--- config.mk ---
export PLATFORM = ihp-sg13g2
export DESIGN_NAME = sifreleme_hakemi
export DESIGN_NICKNAME = d
export VERILOG_FILES = /design/src/rtl/sifreleme_hakemi_pkg.sv /design/src/rtl/sifreleme_birimi.sv /design/src/rtl/sifreleme_hakemi_donusumlu_hakem.sv /design/src/rtl/sifreleme_hakemi.sv
export SDC_FILE = /design/constraint.sdc
export NUM_CORES = 1
export LEC_CHECK = 0
export BUFFER_PORTS_ARGS = -buffer_cell sg13g2_buf_4
export CORE_MARGIN = 22
export CORE_UTILIZATION = 54
export CTS_BUF_LIST = sg13g2_buf_2 sg13g2_buf_4 sg13g2_buf_8
export CTS_CLUSTER_SIZE = 8
export DETAILED_ROUTE_END_ITERATION = 7
export GPL_TIMING_DRIVEN = 0
export PLACE_DENSITY = 0.72
export SETUP_SLACK_MARGIN = 0.1
export SLEW_MARGIN = 20
export SYNTH_ARGS = -nofsm -noshare
export SYNTH_HDL_FRONTEND = slang
export SYNTH_SLANG_ARGS = --single-unit
--- constraint.sdc ---
create_clock -name clk_i -period 4.2 [get_ports clk_i]
set_clock_uncertainty 0.2 [all_clocks]
set_input_delay 0.84 -clock clk_i [delete_from_list [all_inputs] [get_ports clk_i]]
set_output_delay 0.84 -clock clk_i [all_outputs]
set_load 0.05 [all_outputs]
--- src/rtl/sifreleme_hakemi_pkg.sv ---
// Shared opcode codes, FSM state codes and arbiter sizing for sifreleme_hakemi.
// The SIFRELEME_* opcode macros are defined here once for the whole slice.
`ifndef SIFRELEME_HMDST
`define SIFRELEME_HMDST 3'd0
`define SIFRELEME_PKG   3'd1
`define SIFRELEME_RVRS  3'd2
`define SIFRELEME_SLADD 3'd3
`define SIFRELEME_CNTZ  3'd4
`define SIFRELEME_CNTP  3'd5
`endif

package sifreleme_hakemi_pkg;

   localparam logic [1:0] SH_BOSTA   = 2'd0;
   localparam logic [1:0] SH_HESAPLA = 2'd1;
   localparam logic [1:0] SH_YANIT   = 2'd2;

   // Index width covers up to four requesters.
   localparam int IW = 2;

   localparam logic [2:0] OP_HMDST = `SIFRELEME_HMDST;
   localparam logic [2:0] OP_PKG   = `SIFRELEME_PKG;
   localparam logic [2:0] OP_RVRS  = `SIFRELEME_RVRS;
   localparam logic [2:0] OP_SLADD = `SIFRELEME_SLADD;
   localparam logic [2:0] OP_CNTZ  = `SIFRELEME_CNTZ;
   localparam logic [2:0] OP_CNTP  = `SIFRELEME_CNTP;

endpackage

--- src/rtl/sifreleme_birimi.sv ---
// Combinational bit-manipulation unit: hamming distance, pack, reverse,
// shift-add, trailing-zero count and popcount; flags unknown opcodes.
module sifreleme_birimi
   import sifreleme_hakemi_pkg::*;
#(
   parameter int VERI_BIT = 32
) (
   input  logic [2:0]          kontrol_i,
   input  logic [VERI_BIT-1:0] deger1_i,
   input  logic [VERI_BIT-1:0] deger2_i,
   output logic [VERI_BIT-1:0] sonuc_o,
   output logic                gecersiz_o
);

   localparam int H = VERI_BIT / 2;

   function automatic logic [VERI_BIT-1:0] bir_say(
      input logic [VERI_BIT-1:0] x
   );
      logic [VERI_BIT-1:0] s;
      s = '0;
      for (int i = 0; i < VERI_BIT; i++)
         s = s + VERI_BIT'(x[i]);
      return s;
   endfunction

   function automatic logic [VERI_BIT-1:0] sifir_say(
      input logic [VERI_BIT-1:0] x
   );
      logic [VERI_BIT-1:0] s;
      s = VERI_BIT'(VERI_BIT);
      for (int i = VERI_BIT - 1; i >= 0; i--)
         if (x[i])
            s = VERI_BIT'(i);
      return s;
   endfunction

   function automatic logic [VERI_BIT-1:0] ters(
      input logic [VERI_BIT-1:0] x
   );
      logic [VERI_BIT-1:0] s;
      for (int i = 0; i < VERI_BIT; i++)
         s[i] = x[VERI_BIT-1-i];
      return s;
   endfunction

   always_comb begin
      sonuc_o    = '0;
      gecersiz_o = 1'b0;
      unique case (1'b1)
         kontrol_i == OP_HMDST:
            sonuc_o = bir_say(deger1_i ^ deger2_i);
         kontrol_i == OP_PKG:
            sonuc_o = {deger2_i[H-1:0], deger1_i[H-1:0]};
         kontrol_i == OP_RVRS:
            sonuc_o = ters(deger1_i);
         kontrol_i == OP_SLADD:
            sonuc_o = {deger1_i[VERI_BIT-2:0], 1'b0} + deger2_i;
         kontrol_i == OP_CNTZ:
            sonuc_o = sifir_say(deger1_i);
         kontrol_i == OP_CNTP:
            sonuc_o = bir_say(deger1_i);
         default:
            gecersiz_o = 1'b1;
      endcase
   end

endmodule

--- src/rtl/sifreleme_hakemi_donusumlu_hakem.sv ---
// Round-robin picker: first valid requester at or above the pointer,
// otherwise the lowest valid one below it.
module donusumlu_hakem
   import sifreleme_hakemi_pkg::*;
#(
   parameter int N = 2
) (
   input  logic [IW-1:0] isaretci_i,
   input  logic [N-1:0]  gecerli_i,
   output logic [N-1:0]  izin_o,
   output logic [IW-1:0] indeks_o,
   output logic          herhangi_o
);

   logic          bulundu;
   logic [IW-1:0] secim;

   always_comb begin
      bulundu = 1'b0;
      secim   = '0;
      for (int j = 0; j < N; j++)
         if (!bulundu && gecerli_i[j] && IW'(j) >= isaretci_i) begin
            bulundu = 1'b1;
            secim   = IW'(j);
         end
      // Wrap-around pass only wins when nothing sat above the pointer.
      for (int j = 0; j < N; j++)
         if (!bulundu && gecerli_i[j]) begin
            bulundu = 1'b1;
            secim   = IW'(j);
         end
   end

   always_comb begin
      izin_o = '0;
      for (int j = 0; j < N; j++)
         izin_o[j] = bulundu && (secim == IW'(j));
   end

   assign indeks_o   = secim;
   assign herhangi_o = bulundu;

endmodule

--- src/rtl/sifreleme_hakemi.sv ---
// Round-robin arbiter sharing one sifreleme_birimi between N requesters.
// Define SIFRELEME_SAYAC_EN to add completion and wait-cycle counters.
module sifreleme_hakemi
   import sifreleme_hakemi_pkg::*;
#(
   parameter int ISTEKCI_SAYISI = 2,
   parameter int VERI_BIT       = 32
) (
   input  logic                         clk_i,
   input  logic                         rst_ni,
   input  logic [ISTEKCI_SAYISI-1:0]    istek_gecerli_i,
   output logic [ISTEKCI_SAYISI-1:0]    istek_hazir_o,
   input  logic [3*ISTEKCI_SAYISI-1:0]  istek_kontrol_i,
   input  logic [VERI_BIT*ISTEKCI_SAYISI-1:0] istek_deger1_i,
   input  logic [VERI_BIT*ISTEKCI_SAYISI-1:0] istek_deger2_i,
   output logic [ISTEKCI_SAYISI-1:0]    yanit_gecerli_o,
   input  logic [ISTEKCI_SAYISI-1:0]    yanit_hazir_i,
   output logic [VERI_BIT-1:0]          sonuc_o,
   output logic                         hata_o
`ifdef SIFRELEME_SAYAC_EN
   ,
   output logic [31:0]                  tamamlanan_o,
   output logic [31:0]                  bekleme_o
`endif
);

   localparam int N = ISTEKCI_SAYISI;

   logic [1:0]          durum;
   logic [IW-1:0]       isaretci;
   logic [IW-1:0]       secilen;
   logic [2:0]          kontrol_r;
   logic [VERI_BIT-1:0] deger1_r;
   logic [VERI_BIT-1:0] deger2_r;
   logic [VERI_BIT-1:0] sonuc_r;
   logic                hata_r;

   logic [N-1:0]        izin;
   logic [IW-1:0]       izin_indeks;
   logic                herhangi;
   logic [2:0]          sec_kontrol;
   logic [VERI_BIT-1:0] sec_deger1;
   logic [VERI_BIT-1:0] sec_deger2;
   logic [VERI_BIT-1:0] birim_sonuc;
   logic                birim_gecersiz;
   logic                el_sikisma;
   logic [IW-1:0]       sonraki_isaretci;

   donusumlu_hakem #(
      .N (N)
   ) u_hakem (
      .isaretci_i (isaretci),
      .gecerli_i  (istek_gecerli_i),
      .izin_o     (izin),
      .indeks_o   (izin_indeks),
      .herhangi_o (herhangi)
   );

   sifreleme_birimi #(
      .VERI_BIT (VERI_BIT)
   ) u_birim (
      .kontrol_i  (kontrol_r),
      .deger1_i   (deger1_r),
      .deger2_i   (deger2_r),
      .sonuc_o    (birim_sonuc),
      .gecersiz_o (birim_gecersiz)
   );

   always_comb begin
      sec_kontrol = '0;
      sec_deger1  = '0;
      sec_deger2  = '0;
      for (int i = 0; i < N; i++)
         if (izin[i]) begin
            sec_kontrol = istek_kontrol_i[3*i +: 3];
            sec_deger1  = istek_deger1_i[VERI_BIT*i +: VERI_BIT];
            sec_deger2  = istek_deger2_i[VERI_BIT*i +: VERI_BIT];
         end
   end

   always_comb begin
      yanit_gecerli_o = '0;
      for (int i = 0; i < N; i++)
         yanit_gecerli_o[i] = (durum == SH_YANIT) &&
                              (secilen == IW'(i));
   end

   assign istek_hazir_o = (durum == SH_BOSTA) ? izin : '0;
   assign el_sikisma    = |(yanit_gecerli_o & yanit_hazir_i);
   assign sonraki_isaretci = (secilen == IW'(N - 1)) ?
                             '0 : secilen + IW'(1);
   assign sonuc_o = sonuc_r;
   assign hata_o  = hata_r;

   always_ff @(posedge clk_i or negedge rst_ni) begin
      if (!rst_ni) begin
         durum     <= SH_BOSTA;
         isaretci  <= '0;
         secilen   <= '0;
         kontrol_r <= '0;
         deger1_r  <= '0;
         deger2_r  <= '0;
         sonuc_r   <= '0;
         hata_r    <= 1'b0;
      end else begin
         unique case (durum)
            SH_BOSTA: begin
               if (herhangi) begin
                  secilen   <= izin_indeks;
                  kontrol_r <= sec_kontrol;
                  deger1_r  <= sec_deger1;
                  deger2_r  <= sec_deger2;
                  durum     <= SH_HESAPLA;
               end
            end
            SH_HESAPLA: begin
               sonuc_r  <= birim_gecersiz ? '0 : birim_sonuc;
               hata_r   <= birim_gecersiz;
               isaretci <= sonraki_isaretci;
               durum    <= SH_YANIT;
            end
            SH_YANIT: begin
               if (el_sikisma)
                  durum <= SH_BOSTA;
            end
            default: durum <= SH_BOSTA;
         endcase
      end
   end

`ifdef SIFRELEME_SAYAC_EN
   logic [31:0] tamamlanan_r;
   logic [31:0] bekleme_r;

   always_ff @(posedge clk_i or negedge rst_ni) begin
      if (!rst_ni) begin
         tamamlanan_r <= '0;
         bekleme_r    <= '0;
      end else begin
         if (el_sikisma)
            tamamlanan_r <= tamamlanan_r + 32'd1;
         if (|istek_gecerli_i && !(|istek_hazir_o))
            bekleme_r <= bekleme_r + 32'd1;
      end
   end

   assign tamamlanan_o = tamamlanan_r;
   assign bekleme_o    = bekleme_r;
`endif

endmodule
--- ihp-sg13g2_excerpts/config.mk ---
# Some lines of ihp-sg13g2/config.mk
# A value set with ?= is a default, which the design's own settings replace.
export DONT_USE_CELLS += \
sg13g2_lgcp_1 \
sg13g2_sighold \
sg13g2_slgcp_1 \
sg13g2_dfrbp_2
export MIN_ROUTING_LAYER    ?= Metal2
export MAX_ROUTING_LAYER    ?= Metal5
--- ihp-sg13g2_excerpts/tech.lef ---
# Some lines of ihp-sg13g2/lef/sg13g2_tech.lef
LAYER Metal1
  TYPE ROUTING ;
  DIRECTION HORIZONTAL ;
  PITCH 0.42 ;
  WIDTH 0.16 ;
END Metal1
LAYER Metal2
  TYPE ROUTING ;
  DIRECTION VERTICAL ;
  PITCH 0.48 ;
  WIDTH 0.20 ;
END Metal2
LAYER Metal3
  TYPE ROUTING ;
  DIRECTION HORIZONTAL ;
  PITCH 0.42 ;
  WIDTH 0.20 ;
END Metal3
LAYER Metal4
  TYPE ROUTING ;
  DIRECTION VERTICAL ;
  PITCH 0.48 ;
  WIDTH 0.20 ;
END Metal4
LAYER Metal5
  TYPE ROUTING ;
  DIRECTION HORIZONTAL ;
  PITCH 0.42 ;
  WIDTH 0.20 ;
END Metal5
# Some lines of ihp-sg13g2/lef/sg13g2_stdcell.lef
SITE CoreSite
  CLASS CORE ;
  SIZE 0.48 BY 3.78 ;
END CoreSite
--- ihp-sg13g2_excerpts/setRC.tcl ---
# Some lines of ihp-sg13g2/setRC.tcl
# Resistance in kohm and capacitance in pF, per um of wire. Final timing uses extracted values instead.
set_layer_rc -layer Metal2 -resistance 2.53519E-03 -capacitance 1.69121E-04
set_layer_rc -layer Metal3 -resistance 1.54329E-03 -capacitance 1.82832E-04
set_layer_rc -layer Metal4 -resistance 6.31424E-04 -capacitance 1.66454E-04
set_layer_rc -layer Metal5 -resistance 6.84051E-04 -capacitance 8.57431E-05
set_wire_rc -signal -resistance 2.07259E-03 -capacitance 1.73072E-04
set_wire_rc -clock -resistance 2.48603E-03 -capacitance 1.44812E-04
--- ihp-sg13g2_excerpts/cells.lib ---
/* Parts of the Liberty data used for synthesis and timing (excerpt, values as in the source). It
   holds, for a selection of cell families, the type with the most total area after synthesis of run
   1. It also covers part of the worst setup path after layout of run 1. Delay tables are given for
   some arcs of that path. Where several tables fit an arc's edges, the slowest sets its delay;
   tables that set no delay on this path are left out. Other cells, attributes and tables are
   omitted. */
/* ihp-sg13g2/lib/sg13g2_stdcell_typ_1p20V_25C.lib */
library (sg13g2_stdcell_typ_1p20V_25C) {
  delay_model : table_lookup;
  capacitive_load_unit (1,pf);
  leakage_power_unit : "1pW";
  time_unit : "1ns";
  voltage_unit : "1V";
  nom_temperature : 25;
  nom_voltage : 1.2;
  operating_conditions (sg13g2_stdcell_typ_1p20V_25C) {
    process : 1;
    temperature : 25;
    voltage : 1.2;
  }
  lu_table_template (TIMING_DELAY_7x7ds1) {
    variable_1 : input_net_transition;
    variable_2 : total_output_net_capacitance;
  }
  cell (sg13g2_a21oi_1) {
    area : 9.072;
    cell_leakage_power : 114.477;
    pin (Y) {
      direction : "output";
      function : "!((A1*A2)+B1)";
      max_capacitance : 0.3;
    }
    pin (A1) {
      direction : "input";
      capacitance : 0.00301392;
      rise_capacitance : 0.00298592;
      fall_capacitance : 0.00304192;
    }
    pin (A2) {
      direction : "input";
      capacitance : 0.00304949;
      rise_capacitance : 0.00309582;
      fall_capacitance : 0.00300316;
    }
    pin (B1) {
      direction : "input";
      capacitance : 0.00287829;
      rise_capacitance : 0.0029488;
      fall_capacitance : 0.00280779;
    }
  }
  cell (sg13g2_buf_1) {
    area : 7.2576;
    cell_leakage_power : 110.317;
    pin (X) {
      direction : "output";
      function : "A";
      max_capacitance : 0.3;
    }
    pin (A) {
      direction : "input";
      capacitance : 0.00226339;
      rise_capacitance : 0.00229273;
      fall_capacitance : 0.00223405;
    }
  }
  cell (sg13g2_dfrbpq_1) {
    area : 48.9888;
    cell_leakage_power : 510.516;
    pin (Q) {
      direction : "output";
      function : "IQ";
      max_capacitance : 0.3;
    }
    pin (CLK) {
      direction : "input";
      capacitance : 0.00276968;
      rise_capacitance : 0.00296935;
      fall_capacitance : 0.00253673;
    }
    pin (D) {
      direction : "input";
      capacitance : 0.00141962;
      rise_capacitance : 0.00140953;
      fall_capacitance : 0.00142972;
    }
    pin (RESET_B) {
      direction : "input";
      capacitance : 0.00508666;
      rise_capacitance : 0.00509659;
      fall_capacitance : 0.00507838;
    }
    ff (IQ,IQN) {
      clear : "RESET_B'";
      clocked_on : "CLK";
      next_state : "D";
    }
  }
  cell (sg13g2_mux2_1) {
    area : 18.144;
    pin (X) {
      direction : "output";
      function : "(!S*A0)+(S*A1)";
      max_capacitance : 0.3;
      timing () {
        related_pin : "S";
        timing_sense : negative_unate;
        timing_type : combinational;
        when : "(A0 * !A1)";
        cell_fall (TIMING_DELAY_7x7ds1) {
          index_1 ("0.0186, 0.0966, 0.174, 0.3294, 0.6408, 1.263, 2.5074");
          index_2 ("0.001, 0.0234, 0.039, 0.0648, 0.108, 0.18, 0.3");
          values ( \
            "0.138607, 0.204684, 0.240811, 0.299048, 0.395457, 0.555442, 0.821987", \
            "0.171992, 0.237997, 0.274246, 0.332492, 0.428918, 0.58914, 0.855724", \
            "0.193266, 0.259153, 0.295551, 0.353757, 0.450214, 0.610351, 0.876965", \
            "0.223782, 0.289763, 0.326061, 0.384371, 0.480781, 0.640974, 0.90745", \
            "0.268417, 0.334422, 0.370815, 0.429111, 0.525507, 0.685743, 0.952196", \
            "0.330238, 0.396961, 0.433315, 0.491585, 0.588106, 0.748273, 1.01484", \
            "0.412935, 0.481315, 0.517845, 0.576458, 0.672935, 0.833431, 1.0999" \
          );
        }
      }
    }
    pin (A0) {
      direction : "input";
      capacitance : 0.00278055;
      rise_capacitance : 0.00282301;
      fall_capacitance : 0.00273808;
    }
    pin (A1) {
      direction : "input";
      capacitance : 0.00288461;
      rise_capacitance : 0.0029269;
      fall_capacitance : 0.00284232;
    }
    pin (S) {
      direction : "input";
      capacitance : 0.00505031;
      rise_capacitance : 0.00509659;
      fall_capacitance : 0.00500403;
    }
  }
  cell (sg13g2_nor2_1) {
    area : 7.2576;
    cell_leakage_power : 82.9235;
    pin (Y) {
      direction : "output";
      function : "!(A+B)";
      max_capacitance : 0.3;
    }
    pin (A) {
      direction : "input";
      capacitance : 0.00304068;
      rise_capacitance : 0.00301218;
      fall_capacitance : 0.00306918;
    }
    pin (B) {
      direction : "input";
      capacitance : 0.00291906;
      rise_capacitance : 0.00299277;
      fall_capacitance : 0.00284534;
    }
  }
  cell (sg13g2_or4_1) {
    area : 14.5152;
    pin (X) {
      direction : "output";
      function : "(A+B+C+D)";
      max_capacitance : 0.3;
      timing () {
        related_pin : "C";
        timing_sense : positive_unate;
        timing_type : combinational;
        cell_fall (TIMING_DELAY_7x7ds1) {
          index_1 ("0.0186, 0.0966, 0.174, 0.3294, 0.6408, 1.263, 2.5074");
          index_2 ("0.001, 0.0234, 0.039, 0.0648, 0.108, 0.18, 0.3");
          values ( \
            "0.166238, 0.252877, 0.294672, 0.356589, 0.454799, 0.615515, 0.882243", \
            "0.191865, 0.279143, 0.320768, 0.382448, 0.481033, 0.642073, 0.908289", \
            "0.213231, 0.301363, 0.343039, 0.405562, 0.50387, 0.664672, 0.931329", \
            "0.247228, 0.338341, 0.380683, 0.443769, 0.542969, 0.704174, 0.971078", \
            "0.297217, 0.393971, 0.437515, 0.501449, 0.600507, 0.762731, 1.03029", \
            "0.365647, 0.474943, 0.520786, 0.586176, 0.686071, 0.84759, 1.11574", \
            "0.463388, 0.592386, 0.643482, 0.712625, 0.816076, 0.978397, 1.24595" \
          );
        }
      }
    }
    pin (A) {
      direction : "input";
      capacitance : 0.00258785;
      rise_capacitance : 0.00260102;
      fall_capacitance : 0.00257468;
    }
    pin (B) {
      direction : "input";
      capacitance : 0.00249715;
      rise_capacitance : 0.00253225;
      fall_capacitance : 0.00246206;
    }
    pin (C) {
      direction : "input";
      capacitance : 0.00246439;
      rise_capacitance : 0.00251537;
      fall_capacitance : 0.00241342;
    }
    pin (D) {
      direction : "input";
      capacitance : 0.00238229;
      rise_capacitance : 0.00248657;
      fall_capacitance : 0.00227801;
    }
  }
  cell (sg13g2_xnor2_1) {
    area : 14.5152;
    cell_leakage_power : 194.767;
    pin (Y) {
      direction : "output";
      function : "!(A^B)";
      max_capacitance : 0.3;
    }
    pin (A) {
      direction : "input";
      capacitance : 0.00562179;
      rise_capacitance : 0.00565498;
      fall_capacitance : 0.0055886;
    }
    pin (B) {
      direction : "input";
      capacitance : 0.00508831;
      rise_capacitance : 0.00510961;
      fall_capacitance : 0.00506701;
    }
  }
  cell (sg13g2_xor2_1) {
    area : 14.5152;
    pin (X) {
      direction : "output";
      function : "(A^B)";
      max_capacitance : 0.3;
      timing () {
        related_pin : "A";
        timing_sense : positive_unate;
        timing_type : combinational;
        when : "!B";
        cell_rise (TIMING_DELAY_7x7ds1) {
          index_1 ("0.0186, 0.0966, 0.174, 0.3294, 0.6408, 1.263, 2.5074");
          index_2 ("0.001, 0.0234, 0.039, 0.0648, 0.108, 0.18, 0.3");
          values ( \
            "0.0718354, 0.20564, 0.296091, 0.445045, 0.694123, 1.10901, 1.8009", \
            "0.108702, 0.241829, 0.332504, 0.481608, 0.731002, 1.14627, 1.83807", \
            "0.133612, 0.266107, 0.356604, 0.505868, 0.755481, 1.17018, 1.86198", \
            "0.170334, 0.302101, 0.392365, 0.541445, 0.790967, 1.2063, 1.8977", \
            "0.222817, 0.356297, 0.446345, 0.594935, 0.844276, 1.25952, 1.95092", \
            "0.293503, 0.432867, 0.521934, 0.669898, 0.91868, 1.33356, 2.0253", \
            "0.387629, 0.541088, 0.629822, 0.776436, 1.02483, 1.43892, 2.13028" \
          );
        }
      }
    }
    pin (A) {
      direction : "input";
      capacitance : 0.00574527;
      rise_capacitance : 0.00581365;
      fall_capacitance : 0.00567688;
    }
    pin (B) {
      direction : "input";
      capacitance : 0.00513561;
      rise_capacitance : 0.00521677;
      fall_capacitance : 0.00505445;
    }
  }
}
After elaboration in Yosys (flattened, before gate mapping)
Index checks and enable logic that the tools add are counted.

word-level totals
  flip-flop bits (word level) = 106

cells by class
  reductions and logical operators = 20
  order comparisons = 2
  mux-type cells = 53
  equal/unequal tests = 11
  add/subtract/negate cells = 64
  bitwise gates (word level) = 2

operator list
  cell                                                 count
  adder 32 x 1 -> 32 bit                               60
  two-way mux 32 bit                                   29
  case mux 32 bit (6 select lines)                     1
  two-way mux 6 bit                                    8
  adder 32 bit                                         1
  XOR 32 bit                                           1
  logical AND 1 bit                                    9
  two-way mux 1 bit                                    8
  two-way mux 2 bit                                    4
  == test 3 x 2 -> 1 bit (second input constant)       2
  == test 3 bit (second input constant)                2
  zero test 2 bit                                      3
  two-way mux 3 bit                                    2
  case mux 2 bit (3 select lines)                      1
  OR reduction 6 bit                                   1
  adder 1 x 1 -> 2 bit                                 2
  == test 2 x 1 -> 1 bit (second input constant)       2
  >= comparator 1 x 2 -> 1 bit (first input constant)  2
  AND reduction 2 bit                                  2
  == test 3 x 1 -> 1 bit (second input constant)       1
  zero test 1 bit                                      3
  zero test 3 bit                                      1
  adder 2 x 1 -> 2 bit (second input constant)         1
  AND 2 bit                                            1
  5 further kinds                                      5

Logic depth before layout (Yosys ltp)
Gate-level depths: netlist of run 1.

  depth after elaboration = 34
  gate-level depth with buffers = 22
  mapped depth without buffers = 15

By module
From an unflattened synthesis of run 1, not the netlist that was laid out.

second synthesis, totals
  cells, all modules = 1451
  area total of the unflattened synthesis = 18941.9 um^2

by module, submodules not included
  module            area an instance (um^2)  cells each  times used  sequential area each (um^2)
  sifreleme_birimi  10164.5                  966         1           0.0
  sifreleme_hakemi  8701.1                   476         1           5192.8
  donusumlu_hakem   76.2                     9           1           0.0

Least setup slack after synthesis of run 1
OpenSTA, ideal clock, no wires.

  kind = reg2reg
  start = reg deger1_r[1]
  end = reg sonuc_r[4] (netlist: sonuc_o[4])
  slack = 1355 ps
  arrival = 2516 ps
  clock period less this slack = 2845 ps
  buffers on the path = 3
  data required time = 3871 ps
  stages on the path, launching flop included = 19
  path through = dfrbpq_1 buf_16 xor2_1 xnor2_1 xor2_1 xnor2_1 buf_8 mux2_1 nor4_1 buf_1 o21ai_1 a21oi_1 nand4_1 o21ai_1 a21o_1 and2_1 mux2_1 or4_1 o21ai_1

on the way
  longest elaborated chain between the ends = 34
  elaborated cells between the ends (all ways) = 68
  classes of those cells = add/sub (63); mux (4); bitwise (1)

ends and longest elaborated chain
  what                                  line                     text
  start: declaration                    sifreleme_hakemi.sv:33   logic [VERI_BIT-1:0] deger1_r;
  start signal: assignment              sifreleme_hakemi.sv:111  deger1_r <= sec_deger1;
  XOR 32 bit                            sifreleme_birimi.sv:52   sonuc_o = bir_say(deger1_i ^ deger2_i);
  adder 1 x 1 -> 2 bit                  sifreleme_birimi.sv:23   s = s + VERI_BIT'(x[i]);
  adder 32 x 1 -> 32 bit (30 in a row)  sifreleme_birimi.sv:23
  case mux 32 bit (6 select lines) *    sifreleme_birimi.sv:50   unique case (1'b1)
  two-way mux 32 bit *                  sifreleme_hakemi.sv:117  sonuc_r <= birim_gecersiz ? '0 : birim_sonuc;
  end signal: assignment                sifreleme_hakemi.sv:117
  end: declaration                      sifreleme_hakemi.sv:35   logic [VERI_BIT-1:0] sonuc_r;

Every way passes the cells marked *; elsewhere a longest branch is shown, timed or not.
A chain may end at the register's enable or synchronous reset.

Worst setup path after layout of run 1
Same ends and word-level chain as after synthesis.

The excerpt's cells in the synthesized netlist of run 1
cells by type
  library cell      count  area (um^2)
  dfrbpq_1          104    5094.8
  xnor2_1           155    2249.9
  a21oi_1           226    2050.3
  buf_1             167    1212.0
  nor2_1            149    1081.4
  xor2_1            61     885.4
  mux2_1            41     743.9
  or4_1             3      43.5
  other types (27)  731    7150.5
  all cells         1637   20511.7

Slew, load and delay along the final worst setup path of run 1
With extracted wires. A load is pins plus wire; the timer also models wire resistance, so a delay can differ from the table's value at that load.

launch
  kind = reg2reg
  clock arrival at the launching flip-flop = 0.2404 ns

arc by arc
  library cell  arc       edge in and out  wire delay to the input (ns)  input transition (ns)  fanout  output load (pF)  arc delay (ns)
  dfrbpq_1      CLK -> Q  rise -> rise     0.0000                        0.0311                 1       0.0196            0.2164
  buf_16        A -> X    rise -> rise     0.0002                        0.0870                 6       0.0514            0.0988
  xor2_1        A -> X    rise -> rise     0.0009                        0.0291                 2       0.0136            0.1516
  xnor2_1       A -> Y    rise -> rise     0.0001                        0.1350                 4       0.0250            0.2415
  xor2_1        A -> X    rise -> rise     0.0005                        0.2308                 1       0.0110            0.2060
  xnor2_1       B -> Y    rise -> rise     0.0002                        0.1312                 1       0.0100            0.1426
  buf_8         A -> X    rise -> rise     0.0001                        0.1213                 2       0.0110            0.1055
  buf_1         A -> X    rise -> rise     0.0001                        0.0241                 8       0.0554            0.2063
  mux2_1        S -> X    rise -> fall     0.0012                        0.2298                 3       0.0140            0.2424
  nor4_1        C -> Y    fall -> rise     0.0002                        0.0665                 1       0.0128            0.2538
  buf_1         A -> X    rise -> rise     0.0004                        0.2652                 7       0.0304            0.2087
  o21ai_1       A1 -> Y   rise -> fall     0.0004                        0.1308                 1       0.0036            0.0935
  a21oi_1       A2 -> Y   fall -> rise     0.0000                        0.0639                 2       0.0149            0.1546
  nand4_1       D -> Y    rise -> fall     0.0002                        0.1481                 2       0.0101            0.1955
  o21ai_1       A2 -> Y   fall -> rise     0.0002                        0.1688                 1       0.0048            0.1372
  a21o_1        A1 -> X   rise -> rise     0.0000                        0.1034                 3       0.0124            0.1550
  and2_1        B -> X    rise -> rise     0.0002                        0.0639                 2       0.0112            0.1203
  mux2_1        S -> X    rise -> fall     0.0001                        0.0591                 1       0.0031            0.1620
  or4_1         C -> X    fall -> fall     0.0000                        0.0354                 1       0.0045            0.1855
  o21ai_1       B1 -> Y   fall -> rise     0.0000                        0.0459                 1       0.0022            0.0390

end of the path
  arrival = 3.5618 ns
  data required time = 4.1224 ns
  slack = 0.5606 ns

==> flow_summary_export.csv, run 1 <==
group,metric,value,unit
outcome,run_status,"finished, violations left",
outcome,violations,"max-fanout violations",
detailed_routing,wl_metal2,27.5,mm
sta,min_period,3.64,ns
detailed_routing,metal3_length,28.4,mm
clocking,post-cts-setup-buffers,0,
die,die_w,239,µm
sta,slew_headroom,84.3,%
clocking,holdBufCountCts,0,
cells_and_area,final_nets,2085,
clocking,cts_tree,"built",
clocking,clk_pin_slew_worst_paths,0.04,ns
setup_path,reg2reg_to,"sonuc_o[4]$_DFFE_PN0P_",
sta,period_share,86.7,%
die,placementRows,51,
sta,setup_violations,0,
clocking,cts_buffer_depth,2,
yosys,yosys_warnings,1,
cells_and_area,final_cell_mix,"281 x buf_1, 226 x a21oi_1, 178 x buf_4",
detailed_routing,dr_total_vias,12853,
sta,drv_fanout,1,
yosys,synth_top_area_share,24.8,%
die,core,37500,µm²
clocking,clk_latency,0.24,ns
yosys,synth_cells,1637,
yosys,synth_area_leaders,"dfrbpq_1 25%, xnor2_1 11%, a21oi_1 10%, buf_1 5.9%, nor2_1 5.3%",
cells_and_area,syn_to_final_growth,18.6,%
cells_and_area,mostFrequentLayoutCell,"buf_1",
setup_path,r2r_cells,19,
grt,grt_pass1_wl,90.6,mm
die,die-area,57100,µm²
grt,grt-ovfl-total,0,
clocking,numClockSinks,104,
sta,fmax,275,MHz
yosys,synth_top_cell_by_area,"dfrbpq_1",
run,drv_cap,0,
hold_path,worstHoldEndpoint,"sonuc_o[0]$_DFFE_PN0P_",
die,taps,0,
die,die-height,239,µm
grt,grt_pass1_vias,12426,
sta,rsz0062_at_grt,"no",
setup_path,worstSetupStartpoint,"deger1_r[1]$_DFFE_PN0P_",
setup_path,worstPathMaxFanout,8,
sta,final_hold_viol_count,0,
detailed_routing,drt_first_pass_iters,4,
placement,port_buffers,175,
hold_path,min_path_cells,2,
yosys,synth_area,20500,µm²
detailed_routing,metal4WireLength,5.37,mm
setup_path,cp-start-kind,"flip-flop",
detailed_routing,finalWirelength,61.7,mm
grt,grt_use_total,14.1,%
placement,place.gp.congestion,0.583,
yosys,yosysSeqAreaShare,24.8,%
clocking,cts_root_buf,"buf_8",
setup_path,criticalPathCategory,"reg -> reg",
cells_and_area,antenna_cells,0,
clocking,ctsResizeCount,0,
yosys,ys_ff_latch,104,
hold_path,hold_class,"reg -> reg",
sta,finalSetupTns,0,ns
detailed_routing,final_antenna_net_count,0,
sta,tightest_slew,0.394,ns
setup_path,arrival,3.56,ns
clocking,cts_buffers,17,
setup_path,reg2reg_slack,0.56,ns
hold_path,hold_start,"sonuc_o[0]$_DFFE_PN0P_",
detailed_routing,via_per_inst,6.59,
detailed_routing,wl_per_cell,31.6,µm
die,initial_core_util,54.7,%
clocking,htreeDepth,4,
yosys,syn_area_per_cell,12.5,µm²
grt,grt_max_degree,17,
yosys,synth_nets,1777,
setup_path,rr_startpoint,"deger1_r[1]$_DFFE_PN0P_",
grt,antenna_found_initial,0,
die,num_io_pins,177,
cells_and_area,drive_above_1_share,12.5,%
sta,slew_violations,0,
detailed_routing,drtIter0Drc,848,
detailed_routing,drc_errors,0,
placement,place_hpwl,52.5,mm
setup_path,endpoint_kind,"flip-flop",
yosys,synth_ff_type,"dfrbpq_1",
yosys,ys_types,35,
setup_path,required,4.12,ns
==> critical path, cell delays in order (launching register included) <==
cell      delay (ns)
dfrbpq_1        0.22
buf_16          0.10
xor2_1          0.15
xnor2_1         0.24
xor2_1          0.21
xnor2_1         0.14
buf_8           0.11
buf_1           0.21
mux2_1          0.24
nor4_1          0.25
buf_1           0.21
o21ai_1         0.09
a21oi_1         0.15
nand4_1         0.20
o21ai_1         0.14
a21o_1          0.16
and2_1          0.12
mux2_1          0.16
or4_1           0.19
o21ai_1         0.04
==> area by class of cell <==
class	instances	area, µm²
timing repair buffer	289	3370
fill	2125	13200
inverter	55	299
clock inverter	8	43.5
clock buffer	17	401
sequential	104	5090
buffer	210	1720
multi-input combinational	1268	13400
==> logic make-up (layout without fill, tap and decap cells) <==
group / after synthesis / count (layout) / share of synthesized area (%)
XOR/XNOR: 216 / 216 / 15.3
multiplexers: 41 / 41 / 3.63
AO/OA/AOI/OAI: 455 / 455 / 21.9
buffers and inverters: 265 / 579 / 9.85
flip-flops: 104 / 104 / 24.8
AND/OR/NAND/NOR: 556 / 556 / 24.5
==> cell usage after synthesis, types with 3 or more instances <==
cell,n
nor2_1,149
o21ai_1,119
buf_4,3
buf_2,36
nand3_1,43
nand2_1,96
a221oi_1,24
or4_1,3
nor2b_1,14
xnor2_1,155
nand2b_1,31
nor4_1,18
inv_1,55
and2_1,29
a21oi_1,226
and3_1,74
nor3_1,40
a22oi_1,50
or3_1,6
or2_1,23
a21o_1,32
and4_1,5
mux2_1,41
nand3b_1,4
buf_1,167
dfrbpq_1,104
nand4_1,17
xor2_1,61
==> sequential cells by signal (all words and copies together), names as in the netlist <==
name / cells
deger1_r: 32
deger2_r: 32
sonuc_o: 32
kontrol_r: 3
durum: 2
hata_o: 1
isaretci: 1
secilen: 1
==> metal layers <==
| metal | GRT usage (%) | vias up | part of all wire (%) |
|---|---|---|---|
| Metal2 | 32.5 | 5970 | 45 |
| Metal5 | 0.144 | - | 0.64 |
| Metal3 | 23.1 | 596 | 46 |
| Metal1 | - | 6264 | - |
| Metal4 | 1.75 | 23 | 8.7 |
==> worst max-delay path by stage <==
stage                                   endpoint  slack [ns]  cells past startpoint
after floorplan           sonuc_o[4]$_DFFE_PN0P_        1.35                     18
after CTS                 sonuc_o[4]$_DFFE_PN0P_        0.53                     19
after global placement    sonuc_o[4]$_DFFE_PN0P_        0.79                     17
after detailed placement  sonuc_o[4]$_DFFE_PN0P_        0.55                     19
after global routing      sonuc_o[4]$_DFFE_PN0P_        0.23                     19
final                     sonuc_o[4]$_DFFE_PN0P_        0.56                     19
==> through the flow <==
step | instances | hold WS [ns] | utilization, % | worst slack, ns | instance area (µm²)
global placement | 1812 | 0.0955 | 61.5 | 0.790 | 23100
detailed placement | 1926 | 0.0941 | 63.7 | 0.547 | 23900
finish | 1951 | 0.106 | 64.9 | 0.561 | 24300
CTS | 1951 | 0.106 | 64.9 | 0.526 | 24300
floorplan | 1637 | 0.0604 | - | 1.35 | 20500
global route | 1951 | 0.122 | 64.9 | 0.232 | 24300
Power of run 1 is left out: the tool's default activity adds up to more than one toggle a clock period on the data nets, which glitch-free logic cannot reach.
==> inputs of run 2 (changes only) <==
PLACE_DENSITY = 0.86   (was 0.72)
SETUP_SLACK_MARGIN = default   (was 0.1)
==> run 2 against run 1 <==
Against the previous run:
- the flow still finishes with violations (max-fanout violations)
- setup slack worse by 0.059 ns
- non-clock buffer count unchanged
- register-to-register slack worse by 0.06 ns
- worst hold slack worse by 0.0044 ns
- highest routed layer unchanged
==> flow_summary_export.csv, run 2 (same netlist as run 1, synthesis figures left out) <==
group,metric,value,unit
run,drv_cap,0,
setup_path,crit_slowest_cell,"buf_1",
sta,rsz0062_at_grt,"no",
grt,grt_pass1_wl,92.2,mm
outcome,violations,"max-fanout violations",
grt,use_metal2,33.3,%
clocking,cts_tree,"built",
detailed_routing,metal3_length,26.9,mm
clocking,clk_pin_slew_worst_paths,0.03,ns
setup_path,slowest_delay,0.31,ns
setup_path,r2r_cells,18,
hold_path,min_path_cells,2,
sta,min_period,3.70,ns
placement,port_buffers,175,
grt,gr-usage-metal4,2.70,%
setup_path,cp_top_family,"XOR/XNOR gates",
grt,grt_pass1_vias,12568,
die,die_w,239,µm
cells_and_area,final_cell_mix,"281 x buf_1, 226 x a21oi_1, 178 x buf_4",
die,placementRows,51,
die,die-area,57100,µm²
cells_and_area,drive_above_1_share,12.5,%
setup_path,critPathBufInv,3,
placement,dp_cells,1926,
grt,grt_use_metal3,22.0,%
setup_path,endpoint_kind,"flip-flop",
grt,grt_use_total,14.1,%
detailed_routing,drtIter0Drc,1302,
sta,fmax,270,MHz
clocking,cts_buffer_depth,2,
detailed_routing,finalWirelength,62.2,mm
setup_path,crit_chain,"buf_1 > buf_1 > xnor2_1 > xnor2_1 > xnor2_1 > a21oi_1 > mux2_1 > nor4_1 > buf_1 > o21ai_1 > a21oi_1 > nand4_1 > o21ai_1 > a21o_1 > and2_1 > mux2_1 > or4_1 > o21ai_1",
detailed_routing,final_antenna_net_count,0,
placement,place_hpwl,52.6,mm
sta,setup_violations,0,
sta,slew_violations,0,
setup_path,rr_startpoint,"deger1_r[30]$_DFFE_PN0P_",
hold_path,hold_start,"sonuc_o[0]$_DFFE_PN0P_",
clocking,cts_root_buf,"buf_8",
setup_path,required,4.11,ns
sta,period_share,88.1,%
clocking,ctsResizeCount,0,
die,num_io_pins,177,
hold_path,worstHoldEndpoint,"sonuc_o[0]$_DFFE_PN0P_",
sta,slew_headroom,81.0,%
setup_path,criticalPathCategory,"reg -> reg",
setup_path,cp-start-kind,"flip-flop",
detailed_routing,via_per_inst,6.86,
detailed_routing,wl_metal2,26.9,mm
setup_path,reg2reg_slack,0.50,ns
die,core,37500,µm²
cells_and_area,final_nets,2085,
sta,drv_fanout,1,
clocking,post-cts-setup-buffers,0,
placement,place.gp.congestion,0.598,
clocking,cts_buffers,17,
detailed_routing,metal4WireLength,8.08,mm
detailed_routing,dr_total_vias,13382,
setup_path,worstPathMaxFanout,8,
cells_and_area,antenna_cells,0,
cells_and_area,syn_to_final_growth,18.6,%
grt,antenna_found_initial,0,
grt,gr-max-usage-layer,"Metal2",
outcome,run_status,"finished, violations left",
cells_and_area,finalNonFillerCells,1951,
detailed_routing,drt_first_pass_iters,5,
grt,grt_max_degree,17,
sta,final_hold_viol_count,0,
die,initial_core_util,54.7,%
setup_path,reg2reg_to,"sonuc_o[4]$_DFFE_PN0P_",
clocking,htreeDepth,4,
clocking,numClockSinks,104,
die,taps,0,
clocking,holdBufCountCts,0,
cells_and_area,final_core_utilization,64.9,%
die,die-height,239,µm
cells_and_area,mostFrequentLayoutCell,"buf_1",
clocking,clk_latency,0.25,ns
sta,finalSetupTns,0,ns
grt,grt-ovfl-total,0,
sta,tightest_slew,0.477,ns
setup_path,arrival,3.61,ns
hold_path,hold_class,"reg -> reg",
detailed_routing,wl_per_cell,31.9,µm
detailed_routing,drc_errors,0,
[run 2: layout make-up]
cell class	count	area, µm²
Multi-Input combinational cell	1268	13400
Fill cell	1977	13200
Sequential cell	104	5090
Timing Repair Buffer	289	3370
Buffer	210	1720
Clock buffer	17	401
Inverter	55	299
Clock inverter	8	43.5
[run 2: worst max path at each step]
stage	from	endpoint	slack [ns]	cells after the start
final	deger1_r[30]$_DFFE_PN0P_	sonuc_o[4]$_DFFE_PN0P_	0.50	18
after detailed placement	deger1_r[30]$_DFFE_PN0P_	sonuc_o[4]$_DFFE_PN0P_	0.65	18
after global routing	deger1_r[30]$_DFFE_PN0P_	sonuc_o[4]$_DFFE_PN0P_	0.30	18
after CTS	deger1_r[30]$_DFFE_PN0P_	sonuc_o[4]$_DFFE_PN0P_	0.57	18
after global placement	deger1_r[30]$_DFFE_PN0P_	sonuc_o[4]$_DFFE_PN0P_	0.88	17
after floorplan	deger1_r[1]$_DFFE_PN0P_	sonuc_o[4]$_DFFE_PN0P_	1.35	18
[run 2: metrics by stage]
stage,area (µm²),worst slack (ns),hold slack [ns]
finish,24300,0.501,0.102
global route,24300,0.304,0.130
CTS,24300,0.570,0.105
detailed placement,23900,0.653,0.0924
global placement,23100,0.883,0.0939
floorplan,20500,1.35,0.0604
[run 2: metal layers]
metal	part of all wire (%)	up-vias
Metal5	0.55	-
Metal4	13	60
Metal3	43	1026
Metal2	43	6036
Metal1	-	6260
[run 2: worst min-delay path, cell delays in order (launching register included)]
cell      delay (ns)
dfrbpq_1        0.18
inv_1           0.03
a22oi_1         0.05
Power of run 2 is left out for the same reason.
